--- src/rtl/i_ram_loader_pkg.sv ---
// Shared definitions for the instruction-RAM boot loader: FSM states and the
// byte layout of a program frame, so host tools and RTL agree on framing.
package i_ram_loader_pkg;

  typedef enum logic [2:0] {
    ST_IDLE,
    ST_LEN_HI,
    ST_LEN_LO,
    ST_D_HI,
    ST_D_LO,
    ST_CHK,
    ST_DONE,
    ST_ERR
  } state_t;

  localparam logic [7:0] SYNC_BYTE_DEFAULT = 8'hA5;

  // Byte offsets within a frame; data words follow as HI,LO pairs, then CHK.
  localparam int FRAME_OFS_SYNC   = 0;
  localparam int FRAME_OFS_LEN_HI = 1;
  localparam int FRAME_OFS_LEN_LO = 2;
  localparam int FRAME_OFS_DATA   = 3;
  localparam int FRAME_OVERHEAD   = 4;

  function automatic int frame_bytes(input int n_words);
    return FRAME_OVERHEAD + 2 * n_words;
  endfunction

endpackage

--- src/rtl/loader_timeout.sv ---
// Inter-byte watchdog: down-counter reloaded on every byte (or while not
// running); flags expiry after TIMEOUT_CYCLES idle clocks. 0 disables it.
module loader_timeout #(
  parameter int unsigned TIMEOUT_CYCLES = 1000000
) (
  input  logic clk,
  input  logic rst_n,
  input  logic run,
  input  logic kick,
  output logic expired
);

  if (TIMEOUT_CYCLES == 0) begin : g_off
    assign expired = 1'b0;
  end else begin : g_on
    localparam int CW = (TIMEOUT_CYCLES > 1) ? $clog2(TIMEOUT_CYCLES) : 1;
    localparam logic [CW-1:0] LOAD = CW'(TIMEOUT_CYCLES - 1);

    logic [CW-1:0] cnt_q, cnt_d;

    always_comb begin
      cnt_d = cnt_q;
      if (!run || kick) begin
        cnt_d = LOAD;
      end else if (cnt_q != '0) begin
        cnt_d = cnt_q - CW'(1);
      end
    end

    always_ff @(posedge clk or negedge rst_n) begin
      if (!rst_n) cnt_q <= LOAD;
      else        cnt_q <= cnt_d;
    end

    // Terminal count reached on the TIMEOUT_CYCLES-th idle clock.
    assign expired = run && !kick && (cnt_q == '0);
  end

endmodule

--- src/rtl/i_ram_loader.sv ---
// Boot loader: parses framed program bytes from the UART, writes 16-bit words
// into instruction RAM and releases the CPU only after a good checksum.
//
//   state     | meaning
//   ----------+--------------------------------------------------
//   ST_IDLE   | waiting for SYNC_BYTE, all other bytes ignored
//   ST_LEN_HI | expecting word-count high byte
//   ST_LEN_LO | expecting word-count low byte, range check
//   ST_D_HI   | expecting high byte of next data word
//   ST_D_LO   | expecting low byte, issues the RAM write
//   ST_CHK    | expecting checksum byte
//   ST_DONE   | one-cycle success, done pulse, CPU released
//   ST_ERR    | one-cycle failure, error set, CPU held
module i_ram_loader
  import i_ram_loader_pkg::*;
#(
  parameter int          ADDR_WIDTH     = 12,
  parameter logic [7:0]  SYNC_BYTE      = SYNC_BYTE_DEFAULT,
  parameter int unsigned TIMEOUT_CYCLES = 1000000
) (
  input  logic                  clk,
  input  logic                  rst_n,
  input  logic [7:0]            rx_data,
  input  logic                  rx_valid,
  output logic [ADDR_WIDTH-1:0] w_addr,
  output logic [15:0]           w_data,
  output logic                  w_en,
  output logic                  cpu_hold,
  output logic                  busy,
  output logic                  done,
  output logic                  error
);

  localparam int          CW        = ADDR_WIDTH + 1;
  localparam logic [16:0] MAX_WORDS = 17'd1 << ADDR_WIDTH;

  state_t                state_q, state_d;
  logic [15:0]           len_q, len_d;
  logic [7:0]            hi_q, hi_d;
  logic [7:0]            sum_q, sum_d;
  logic [CW-1:0]         wcnt_q, wcnt_d;
  logic [ADDR_WIDTH-1:0] w_addr_q, w_addr_d;
  logic [15:0]           w_data_q, w_data_d;
  logic                  w_en_q, w_en_d;
  logic                  error_q, error_d;
  logic                  hold_q, hold_d;

  logic                  tmo_run, tmo_expired;
  logic [16:0]           n_rx;
  logic [CW-1:0]         wcnt_inc;
  logic [7:0]            sum_rx;

  assign tmo_run = (state_q == ST_LEN_HI) || (state_q == ST_LEN_LO) ||
                   (state_q == ST_D_HI)   || (state_q == ST_D_LO)   ||
                   (state_q == ST_CHK);

  loader_timeout #(.TIMEOUT_CYCLES(TIMEOUT_CYCLES)) u_timeout (
    .clk     (clk),
    .rst_n   (rst_n),
    .run     (tmo_run),
    .kick    (rx_valid),
    .expired (tmo_expired)
  );

  always_comb begin
    state_d  = state_q;
    len_d    = len_q;
    hi_d     = hi_q;
    sum_d    = sum_q;
    wcnt_d   = wcnt_q;
    w_addr_d = w_addr_q;
    w_data_d = w_data_q;
    w_en_d   = 1'b0;
    error_d  = error_q;
    hold_d   = hold_q;
    n_rx     = {1'b0, len_q[15:8], rx_data};
    wcnt_inc = wcnt_q + CW'(1);
    sum_rx   = sum_q + rx_data;

    case (state_q)
      ST_IDLE: begin
        if (rx_valid && rx_data == SYNC_BYTE) begin
          state_d = ST_LEN_HI;
          hold_d  = 1'b1;
          error_d = 1'b0;
          wcnt_d  = '0;
          sum_d   = '0;
        end
      end
      ST_LEN_HI: begin
        if (rx_valid) begin
          len_d[15:8] = rx_data;
          state_d     = ST_LEN_LO;
        end
      end
      ST_LEN_LO: begin
        if (rx_valid) begin
          len_d[7:0] = rx_data;
          if (n_rx > MAX_WORDS) state_d = ST_ERR;
          else if (n_rx == '0)  state_d = ST_CHK;
          else                  state_d = ST_D_HI;
        end
      end
      ST_D_HI: begin
        if (rx_valid) begin
          hi_d    = rx_data;
          sum_d   = sum_rx;
          state_d = ST_D_LO;
        end
      end
      ST_D_LO: begin
        if (rx_valid) begin
          w_en_d   = 1'b1;
          w_addr_d = wcnt_q[ADDR_WIDTH-1:0];
          w_data_d = {hi_q, rx_data};
          sum_d    = sum_rx;
          wcnt_d   = wcnt_inc;
          state_d  = (17'(wcnt_inc) == {1'b0, len_q}) ? ST_CHK : ST_D_HI;
        end
      end
      ST_CHK: begin
        if (rx_valid) state_d = (sum_rx == 8'd0) ? ST_DONE : ST_ERR;
      end
      ST_DONE: state_d = ST_IDLE;
      ST_ERR:  state_d = ST_IDLE;
      default: state_d = ST_IDLE;
    endcase

    // Expiry only fires on clocks with no byte, so it never races a transition.
    if (tmo_expired)          state_d = ST_ERR;
    if (state_d == ST_ERR)    error_d = 1'b1;
    if (state_d == ST_DONE)   hold_d  = 1'b0;
  end

  always_ff @(posedge clk or negedge rst_n) begin
    if (!rst_n) begin
      state_q  <= ST_IDLE;
      len_q    <= '0;
      hi_q     <= '0;
      sum_q    <= '0;
      wcnt_q   <= '0;
      w_addr_q <= '0;
      w_data_q <= '0;
      w_en_q   <= 1'b0;
      error_q  <= 1'b0;
      hold_q   <= 1'b1;
    end else begin
      state_q  <= state_d;
      len_q    <= len_d;
      hi_q     <= hi_d;
      sum_q    <= sum_d;
      wcnt_q   <= wcnt_d;
      w_addr_q <= w_addr_d;
      w_data_q <= w_data_d;
      w_en_q   <= w_en_d;
      error_q  <= error_d;
      hold_q   <= hold_d;
    end
  end

  assign w_addr   = w_addr_q;
  assign w_data   = w_data_q;
  assign w_en     = w_en_q;
  assign cpu_hold = hold_q;
  assign error    = error_q;
  assign busy     = (state_q != ST_IDLE);
  assign done     = (state_q == ST_DONE);

endmodule
--- config.mk ---
export PLATFORM = ihp-sg13g2
export DESIGN_NAME = i_ram_loader
export DESIGN_NICKNAME = d
export VERILOG_FILES = /design/src/rtl/i_ram_loader_pkg.sv /design/src/rtl/loader_timeout.sv /design/src/rtl/i_ram_loader.sv
export SDC_FILE = /design/constraint.sdc
export NUM_CORES = 1
export LEC_CHECK = 0
export CORE_UTILIZATION = 25
export DETAILED_ROUTE_END_ITERATION = 12
export DONT_BUFFER_PORTS = 1
export PLACE_DENSITY = 0.45
export SYNTH_ARGS = -nofsm -noshare
export SYNTH_HDL_FRONTEND = slang
export SYNTH_HIERARCHICAL = 1
export SYNTH_SLANG_ARGS = --single-unit
--- constraint.sdc ---
create_clock -name clk -period 2.25 [get_ports clk]
set_input_delay 0.3375 -clock clk [delete_from_list [all_inputs] [get_ports clk]]
set_output_delay 0.3375 -clock clk [all_outputs]
set_load 0.05 [all_outputs]
==> flow_metrics.py, run 1 <==
metrics = {
    "power": {
        "leakage_nw": 1770,
        "powerDensity_nw_per_um2": 628,
        "irDropWorstVdd_mv": 7.52,
        "power_mw": 6.31,
    },
    "floorplanning": {
        "tap_cells": 0,
        "initial_core_util_pct": 25.3,
        "die_h_um": 230,
        "rows": 51,
        "fp.dieW_um": 230,
        "die-area_sq_um": 52700,
        "io_pins": 44,
        "coreArea_sq_um": 37500,
    },
    "routing": {
        "drt-initial-drc-count": 175,
        "drtAntennaViolNets": 0,
        "vias": 3704,
        "detail_route.drc_violations": 0,
        "wl_per_cell_um": 32.4,
        "first_pass_iters": 4,
        "vias_per_cell": 6.85,
        "wirelength_um": 17500,
    },
    "yosys": {
        "avgSynthCellArea_sq_um": 17.8,
        "ys_ff_latch": 99,
        "synth-xor-area-share_pct": 5.52,
        "syn_area_sq_um": 9470,
        "synthesis.nets": 544,
        "synth_compound_area_share_pct": 10.8,
        "synth_comb_area_leader": "simple AND/OR/NAND/NOR gates",
        "syn_inst": 533,
        "synth-simple-area-share_pct": 17.0,
        "synth_mux_area_share_pct": 9.96,
        "ys_seq_area_share_pct": 51.2,
        "ys_warn_count": 4,
        "synth_cell_types": 35,
    },
    "sta": {
        "relSlewSlack_pct": 81.9,
        "finClkSkew_ps": 2.46,
        "drv_fanout": 1,
        "period_share_pct": 79.8,
        "tightestPinTransition_ps": 454,
        "setup_tns_ps": 0,
        "fmax_mhz": 557,
        "fin_crit_ps": 1800,
        "final-hold-violation-count": 0,
        "maxSlewViolCount": 0,
        "rsz0062_at_grt": "no",
        "setup_viol": 0,
    },
    "worst_setup_path": {
        "rr_startpoint": "u_timeout/g_on.cnt_q[0]",
        "rrSetupSlack_ps": 450,
        "endpoint_kind": "flop",
        "critPathArrivalTime_ps": 1960,
        "ff2ff_path_depth": 8,
        "start_kind": "flop",
        "r2r_end": "error",
        "critPathMaxFanout": 5,
        "critPathRequiredTime_ps": 2410,
        "path_class": "reg -> reg",
    },
    "clock_tree": {
        "cts_resized": 0,
        "hold_buffers": 0,
        "clock_latency_ps": 300,
        "htree_levels": 4,
        "post-cts-setup-buffers": 0,
        "tritoncts": "done",
        "clock_sinks": 99,
        "cts_buffers": 17,
        "clk_pin_slew_ps": 30,
        "cts_max_path_buffers": 2,
        "root_buffer": "buf_8",
    },
    "finish": {
        "fin_area_sq_um": 10000,
        "drive_gt1_share_pct": 4.62,
        "instances_no_fill": 541,
        "area_growth_syn_to_layout_pct": 6.03,
        "seq_area_sq_um": 4850,
        "multi_input_area_sq_um": 4100,
        "antennaDiodeCount": 0,
        "num-fill-cells": 2505,
        "nNetsFinal": 541,
    },
    "flow_run": {
        "cap_violations": 0,
    },
    "global_route": {
        "first_global_vias": 3839,
        "grt_pass1_wl_um": 27400,
        "antenna_found_initial": 0,
        "grt_remaining_overflow": 0,
        "grt_max_degree": 100,
        "grtUsageTotal_pct": 4.60,
    },
    "placement": {
        "place.port_buffers": 0,
        "place_inst": 511,
        "hpwlAfterDp_um": 12300,
        "finalWeightedCongestion": 0.465,
        "place_area_sq_um": 9220,
    },
    "worst_hold_path": {
        "min_path_type": "in -> reg",
        "min_from": "rx_data[0]",
        "hold_end": "sum_q[0]",
        "hold_depth": 2,
    },
    "outcome": {
        "violations": "max-fanout violations",
        "status": "complete, but fails checks",
    },
}
[where the power goes]
part	total, mW	internal, mW	switching, mW
sequential	3.59	3.06	0.533
combinational	1.07	0.540	0.533
clock	1.64	1.08	0.559
[layout by cell type (no fill, tap or decap), types with 7 or more instances in the layout]
master,Yosys,routed
a21oi_1,27,27
xnor2_1,22,22
nand3_1,14,14
nor2_1,41,41
xor2_1,14,14
mux2_1,52,52
nand2_1,42,42
buf_1,28,21
nor3_1,12,12
inv_1,22,35
dfrbpq_1,99,99
nor4_1,12,12
a21o_1,9,9
a22oi_1,7,7
buf_16,1,16
and2_1,10,10
o21ai_1,55,55
[synth_stat cells]
master	number	area, sq um
xnor2_1	22	319
a21o_1	9	114
nor3_2	2	32.7
nand2_1	42	305
nor2b_1	5	45.4
or3_1	3	38.1
buf_16	1	45.4
buf_2	11	99.8
nor2_1	41	298
nand3b_1	5	63.5
nor4_2	2	43.5
and2_1	10	90.7
a22oi_1	7	75.9
buf_8	1	23.6
dfrbpq_1	99	4850
a21oi_2	1	14.5
nor2_2	2	21.8
buf_1	28	203
a21oi_1	27	245
or4_1	2	29.0
xor2_1	14	203
inv_1	22	120
mux2_1	52	943
or2_1	5	45.4
nor4_1	12	131
nor3_1	12	109
nand2_2	1	10.9
nand2b_1	5	45.4
buf_4	2	29.0
and3_1	5	63.5
nand3_1	14	127
o21ai_1	55	499
and4_1	5	72.6
a221oi_1	5	72.6
nand4_1	4	43.5
[cell type report]
| cell class | instances | area share [%] |
|---|---|---|
| Clock inverter | 13 | 0.704 |
| Multi-Input combinational cell | 369 | 40.8 |
| Clock buffer | 17 | 7.46 |
| Sequential cell | 99 | 48.3 |
| Timing Repair Buffer | 21 | 1.52 |
| Inverter | 22 | 1.19 |
[metrics by stage]
| step | util (%) | worst slack, ps | hold slack (ps) |
|---|---|---|---|
| floorplan | - | 556 | 265 |
| global placement | 24.6 | 460 | 277 |
| detailed placement | 24.6 | 420 | 284 |
| CTS | 26.8 | 411 | 144 |
| global route | 26.8 | 198 | 137 |
| finish | 26.8 | 454 | 155 |
[how the worst max path moves through the flow]
stage | start | endpoint | cells after the start
after global placement | rx_data[0] | cpu_hold | 8
after floorplan | rx_data[1] | cpu_hold | 9
final | u_timeout/g_on.cnt_q[0] | error | 8
after global routing | u_timeout/g_on.cnt_q[0] | error | 8
after detailed placement | rx_data[0] | cpu_hold | 8
after CTS | u_timeout/g_on.cnt_q[0] | error | 8
[registers in the layout (all words and copies together), names as in the netlist]
name / cells
error: 1
w_addr: 12
w_data: 16
u_timeout/g_on.cnt_q: 20
state_q: 3
cpu_hold: 1
len_q: 16
wcnt_q: 13
hi_q: 8
w_en: 1
sum_q: 8
[critical path: stages (launching register included)]
cell and delay (ps):
dfrbpq_1 240, nand4_1 290, nor2_1 240, nand2_2 130, nor4_1 360, a221oi_1 150
nor2_1 120, inv_1 50, o21ai_1 90
[routing by layer]
| layer | wire length [um] | GRT usage, % | up-vias | share of wire, % |
|---|---|---|---|---|
| Metal5 | 0 | 0 | - | 0 |
| Metal2 | 9240 | 11.0 | 1737 | 53 |
| Metal3 | 8070 | 7.70 | 48 | 46 |
| Metal1 | - | - | 1919 | - |
| Metal4 | 232 | 0.0248 | 0 | 1.3 |
[kinds of logic (layout without fill, tap and decap cells)]
family,Yosys count,in the layout
muxes,52,52
DFF,99,99
and+or+nand+nor,177,177
buffers and inverters,65,73
AOI/OAI and AO/OA,104,104
xor gates and xnor gates,36,36
Note: power is estimated with default switching activity, not from simulation.
==> run 2: changes to the inputs <==
Clock period 2.25 ns to 1.7 ns, I/O delays scaled along.
==> flow_metrics.py, run 2 (synthesis results as in run 1) <==
metrics = {
    "floorplanning": {
        "coreArea_sq_um": 37500,
        "tap_cells": 0,
        "fp.dieW_um": 230,
        "die-area_sq_um": 52700,
        "initial_core_util_pct": 25.3,
        "die_h_um": 230,
        "io_pins": 44,
        "rows": 51,
    },
    "sta": {
        "final-hold-violation-count": 0,
        "setup_viol": 0,
        "fin_crit_ps": 1630,
        "period_share_pct": 96.0,
        "drv_fanout": 1,
        "fin_ws_ps": 68.7,
        "tightestPinTransition_ps": 299,
        "rsz0062_at_grt": "yes",
        "relSlewSlack_pct": 88.1,
        "finClkSkew_ps": 2.76,
        "fmax_mhz": 613,
        "maxSlewViolCount": 0,
        "hold_ws_ps": 78.3,
    },
    "finish": {
        "mostFrequentLayoutCell": "dfrbpq_1",
        "multi_input_area_sq_um": 4120,
        "antennaDiodeCount": 0,
        "num-fill-cells": 2494,
        "instances_no_fill": 571,
        "nNetsFinal": 571,
        "utilization_pct": 27.5,
        "layout_common_cells": "dfrbpq_1 (99), o21ai_1 (55), mux2_1 (52), buf_1 (46), nand2_1 (42)",
        "drive_gt1_share_pct": 5.78,
        "area_growth_syn_to_layout_pct": 8.60,
        "regMostFlops": "u_timeout/g_on.cnt_q",
        "seq_area_sq_um": 4850,
        "largest_reg_flops": 20,
    },
    "worst_setup_path": {
        "worst_path_max_delay_cell": "a221oi_1",
        "critPathArrivalTime_ps": 1810,
        "rrSetupSlack_ps": 70,
        "start_kind": "flop",
        "critPathRequiredTime_ps": 1870,
        "max_stage_delay_ps": 240,
        "path_class": "reg -> reg",
        "path_cells": "a22oi_1 -> o21ai_1 -> a221oi_1 -> buf_1 -> nor2_1 -> o21ai_1 -> mux2_1 -> nor4_2 -> buf_1 -> a21oi_1",
        "critPathMaxFanout": 3,
        "endpoint_kind": "flop",
    },
    "routing": {
        "drtAntennaViolNets": 0,
        "first_pass_iters": 4,
        "vias": 3789,
        "wl_metal2_um": 9170,
        "vias_per_cell": 6.64,
        "topRoutingLayerUsed": "Metal4",
        "wl_metal4_um": 245,
        "wl_per_cell_um": 30.7,
        "detail_route.drc_violations": 0,
        "wl_metal3_um": 8110,
        "drt-initial-drc-count": 197,
        "wirelength_um": 17500,
    },
    "clock_tree": {
        "cts_max_path_buffers": 2,
        "cts_buffers": 17,
        "clock_sinks": 99,
        "tritoncts": "done",
        "hold_buffers": 0,
        "root_buffer": "buf_8",
        "clock_latency_ps": 300,
        "htree_levels": 4,
        "clk_pin_slew_ps": 30,
    },
    "flow_run": {
        "cap_violations": 0,
    },
    "placement": {
        "place_ws_ps": 49.2,
        "hpwlAfterDp_um": 12500,
        "place.port_buffers": 0,
        "finalWeightedCongestion": 0.464,
        "place_inst": 539,
    },
    "global_route": {
        "antenna_found_initial": 0,
        "grt_pass1_wl_um": 27600,
        "first_global_vias": 3975,
        "grtUsageTotal_pct": 4.60,
        "grt_max_degree": 100,
        "grt_remaining_overflow": 0,
    },
    "outcome": {
        "violations": "max-fanout violations",
        "status": "complete, but fails checks",
    },
    "power": {
        "irDropWorstVdd_mv": 22.3,
        "leakage_nw": 1750,
        "powerDensity_nw_per_um2": 815,
    },
    "worst_hold_path": {
        "min_path_type": "in -> async",
    },
}
## run 2: cell count changes in the layout (fill, tap and decap cells not counted)
cell,delta
and4_2,+1
buf_2,+5
and4_1,-1
nor4_2,+1
nor2_1,-1
nor2_2,+1
nor4_1,-1
buf_1,+25
## run 2: timing repair
| action | CTS | global route |
|---|---|---|
| setup buffers | 0 | 2 |
| resized for setup | 0 | 4 |
| endpoints found under the setup margin | 0 | 6 |
## run 2: final timing paths
kind | startpoint | to | depth (start not counted)
setup / recovery | sum_q[1] | state_q[0] | 10
hold reg to reg | u_timeout/g_on.cnt_q[18] | u_timeout/g_on.cnt_q[18] | 2
min in group clk | rx_data[0] | sum_q[0] | 2
hold / removal | rst_n | w_en | 0
max in group asynchronous | rst_n | w_data[5] | 0
setup reg to reg | sum_q[1] | state_q[0] | 10
## run 2: area by class of cell
| type | instances | share of cell area [%] |
|---|---|---|
| Sequential cell | 99 | 47.1 |
| Clock buffer | 17 | 7.28 |
| Timing Repair Buffer | 51 | 3.69 |
| Clock inverter | 13 | 0.688 |
| Multi-Input combinational cell | 369 | 40.0 |
| Inverter | 22 | 1.16 |
## run 2: per-stage QoR
| step | area [sq um] | total power, mW | setup TNS [ps] |
|---|---|---|---|
| final | 10300 | 8.39 | 0 |
| after global routing | 10300 | 8.80 | -76.5 |
| after CTS | 10300 | 8.46 | 0 |
| after detailed placement | 9430 | 6.25 | 0 |
| after global placement | 9430 | 6.24 | 0 |
| after floorplan | 9470 | 5.88 | 0 |
## run 2: per-layer routing
metal	GRT usage [%]	vias to the layer above
Metal1	-	1978
Metal2	10.7	1760
Metal3	7.90	51
Metal4	0.0828	0
Metal5	0	-
## run 2: critical path: cells and delay by family (launching register included)
| kind | cells | cell delay (ps) |
|---|---|---|
| compound gates | 5 | 630 |
| flops | 1 | 180 |
| buf+inv | 2 | 260 |
| mux | 1 | 200 |
| simple gates | 2 | 230 |
## run 2: power breakdown
| group | switching, mW | internal (mW) | total (mW) |
|---|---|---|---|
| combinational | 0.734 | 0.757 | 1.49 |
| sequential | 0.675 | 4.05 | 4.72 |
| clock | 0.740 | 1.43 | 2.17 |
==> run 3: changes to the inputs <==
Settings changed: REMOVE_ABC_BUFFERS from default to 1, SYNTH_HIERARCHICAL 1 to default.
==> flow_metrics.py, run 3 <==
metrics = {
    "outcome": {
        "status": "complete, but fails checks",
        "violations": "max-fanout violations",
    },
    "clock_tree": {
        "cts_max_path_buffers": 2,
        "cts_buffers": 17,
        "root_buffer": "buf_8",
        "htree_levels": 4,
        "hold_buffers": 0,
        "clk_pin_slew_ps": 30,
        "clock_latency_ps": 300,
        "clock_sinks": 99,
        "tritoncts": "done",
    },
    "finish": {
        "largest_reg_flops": 20,
        "antennaDiodeCount": 0,
        "fin_area_sq_um": 10400,
        "mostFrequentLayoutCell": "dfrbpq_1",
        "drive_gt1_share_pct": 6.75,
        "num-fill-cells": 2501,
        "area_growth_syn_to_layout_pct": 8.74,
        "regMostFlops": "u_timeout.g_on.cnt_q",
        "nNetsFinal": 593,
        "layout_common_cells": "dfrbpq_1 (96), o21ai_1 (64), buf_1 (54), nand2_1 (49), mux2_1 (45)",
    },
    "worst_hold_path": {
        "hold_depth": 2,
        "min_from": "rx_data[6]",
        "hold_end": "len_q[6]",
        "min_path_type": "in -> reg",
    },
    "yosys": {
        "synth_cell_types": 37,
        "syn_inst": 549,
        "netlist_top_cells_area": "dfrbpq_1 (51%), mux2_1 (8.5%), o21ai_1 (6.1%)",
        "yosysMostFrequentCell": "dfrbpq_1",
        "synthFlopType": "dfrbpq_1",
        "ys_warn_count": 1,
        "ys_ff_latch": 99,
        "synth_top_area_share_pct": 50.5,
        "avgSynthCellArea_sq_um": 17.5,
        "syn_area_sq_um": 9590,
        "ys_seq_area_share_pct": 50.5,
        "yosys.area.top_type": "dfrbpq_1",
        "synthTopCellsByCount": "dfrbpq_1 (99), o21ai_1 (64), nand2_1 (49)",
    },
    "sta": {
        "maxSlewViolCount": 0,
        "setup_viol": 0,
        "relSlewSlack_pct": 85.2,
        "fin_ws_ps": 103,
        "drv_fanout": 1,
        "final-hold-violation-count": 0,
        "period_share_pct": 94.0,
        "hold_ws_ps": 68.1,
        "finClkSkew_ps": 13.4,
        "fmax_mhz": 626,
        "fin_crit_ps": 1600,
        "tightestPinTransition_ps": 370,
        "setup_tns_ps": 0,
    },
    "worst_setup_path": {
        "critPathRequiredTime_ps": 1880,
        "rrSetupSlack_ps": 100,
        "rr_startpoint": "u_timeout.g_on.cnt_q[0]",
        "critPathArrivalTime_ps": 1770,
        "worst_path_max_delay_cell": "nor4_2",
        "max_stage_delay_ps": 230,
        "r2r_end": "state_q[1]",
        "ff2ff_path_depth": 10,
        "cp_common_cell": "buf_1",
        "path_class": "reg -> reg",
        "path_cells": "and4_2 -> nand4_1 -> or2_1 -> nor4_2 -> a221oi_1 -> buf_1 -> buf_1 -> buf_1 -> inv_1 -> a21o_1",
        "endpoint_kind": "flop",
        "critPathMaxFanout": 5,
        "start_kind": "flop",
    },
    "placement": {
        "place_ws_ps": -7.45,
        "place.port_buffers": 0,
        "place_area_sq_um": 9470,
        "finalWeightedCongestion": 0.470,
        "hpwlAfterDp_um": 12600,
    },
    "routing": {
        "detail_route.drc_violations": 0,
        "vias_per_cell": 6.69,
        "wl_metal3_um": 8180,
        "wl_metal4_um": 160,
        "first_pass_iters": 4,
        "drtAntennaViolNets": 0,
        "wl_per_cell_um": 30.2,
        "wirelength_um": 17900,
        "vias": 3966,
        "wl_metal2_um": 9560,
        "drt-initial-drc-count": 194,
    },
    "power": {
        "seqPwrFrac_pct": 56.2,
        "power_switching_mw": 2.31,
        "switching_share_pct": 26.8,
        "p_int_mw": 6.31,
        "pwr-share-comb_pct": 18.7,
        "irDropWorstVdd_mv": 13.5,
        "leakage_nw": 1760,
        "pwr-share-clk_pct": 25.1,
        "power_mw": 8.63,
        "powerDensity_nw_per_um2": 827,
    },
    "global_route": {
        "antenna_found_initial": 0,
        "grt_remaining_overflow": 0,
        "grt_max_degree": 100,
        "grt_pass1_wl_um": 27500,
        "grtUsageTotal_pct": 4.46,
        "first_global_vias": 3986,
    },
    "floorplanning": {
        "coreArea_sq_um": 37700,
        "initial_core_util_pct": 25.5,
        "tap_cells": 0,
        "rows": 51,
        "die_h_um": 231,
        "io_pins": 44,
        "die-area_sq_um": 53300,
        "fp.dieW_um": 231,
    },
    "flow_run": {
        "cap_violations": 0,
    },
}
-- run 3: metal layers --
layer / track usage (%) / share of wire, %
Metal5: 0 / 0.039
Metal3: 7.51 / 46
Metal2: 10.7 / 53
Metal4: 0.00813 / 0.89
-- run 3: cells by family (layout without fill, tap and decap cells) --
group           count (synthesis)  count (layout)  share of synthesized area (%)
compound gates                111             111                           11.4
mux                            45              45                           8.51
flops                          99              99                           50.5
simple gates                  201             201                           19.0
xor+xnor                       34              34                           5.14
buf+inv                        59             103                           5.37
-- run 3: repair_timing --
| action | CTS | global route |
|---|---|---|
| setup buffers | 1 | 15 |
| endpoints found under the setup margin | 2 | 15 |
| gates resized for setup | 0 | 9 |
| cloned | 0 | 0 |
| pin swaps | 1 | 9 |
-- run 3: worst max-delay path by stage --
stage / startpoint / to / slack (ps) / depth (start not counted)
finish: u_timeout.g_on.cnt_q[0] / state_q[1] / 100 / 10
global placement: u_timeout.g_on.cnt_q[0] / cpu_hold / 40 / 8
CTS: u_timeout.g_on.cnt_q[0] / u_timeout.g_on.cnt_q[7] / 50 / 9
detailed placement: u_timeout.g_on.cnt_q[0] / cpu_hold / -7 / 8
global route: sum_q[1] / error / -20 / 9
floorplan: rx_valid / wcnt_q[5] / -370 / 5
-- run 3: area by class of cell --
cell class / count / area, sq um / share of cell area, %
multi-input cells: 391 / 4250 / 40.7
flip-flops and latches: 99 / 4860 / 46.5
clock buffers: 17 / 749 / 7.18
inverters: 16 / 88.9 / 0.852
clock inverters: 13 / 70.8 / 0.678
repair buffers: 57 / 419 / 4.02
-- run 3: power groups by stage --
| stage | combinational [mW] | clock, mW | sequential, mW |
|---|---|---|---|
| detailed placement | 1.56 | 0 | 4.90 |
| global route | 1.81 | 2.31 | 4.93 |
| CTS | 1.57 | 2.23 | 4.87 |
| floorplan | 1.22 | 0 | 4.77 |
| global placement | 1.54 | 0 | 4.88 |
| finish | 1.61 | 2.17 | 4.85 |
-- run 3: critical path: cells and delay by family (launching register included) --
family | cells | cell delay [ps]
flops | 1 | 210
simple gates | 4 | 800
buf+inv | 4 | 260
compound gates | 2 | 190
-- run 3: through the flow --
stage,util [%],std cells
after floorplan,-,506
after CTS,27.3,578
final,27.7,593
after detailed placement,25.1,547
after global placement,25.1,547
after global routing,27.7,593
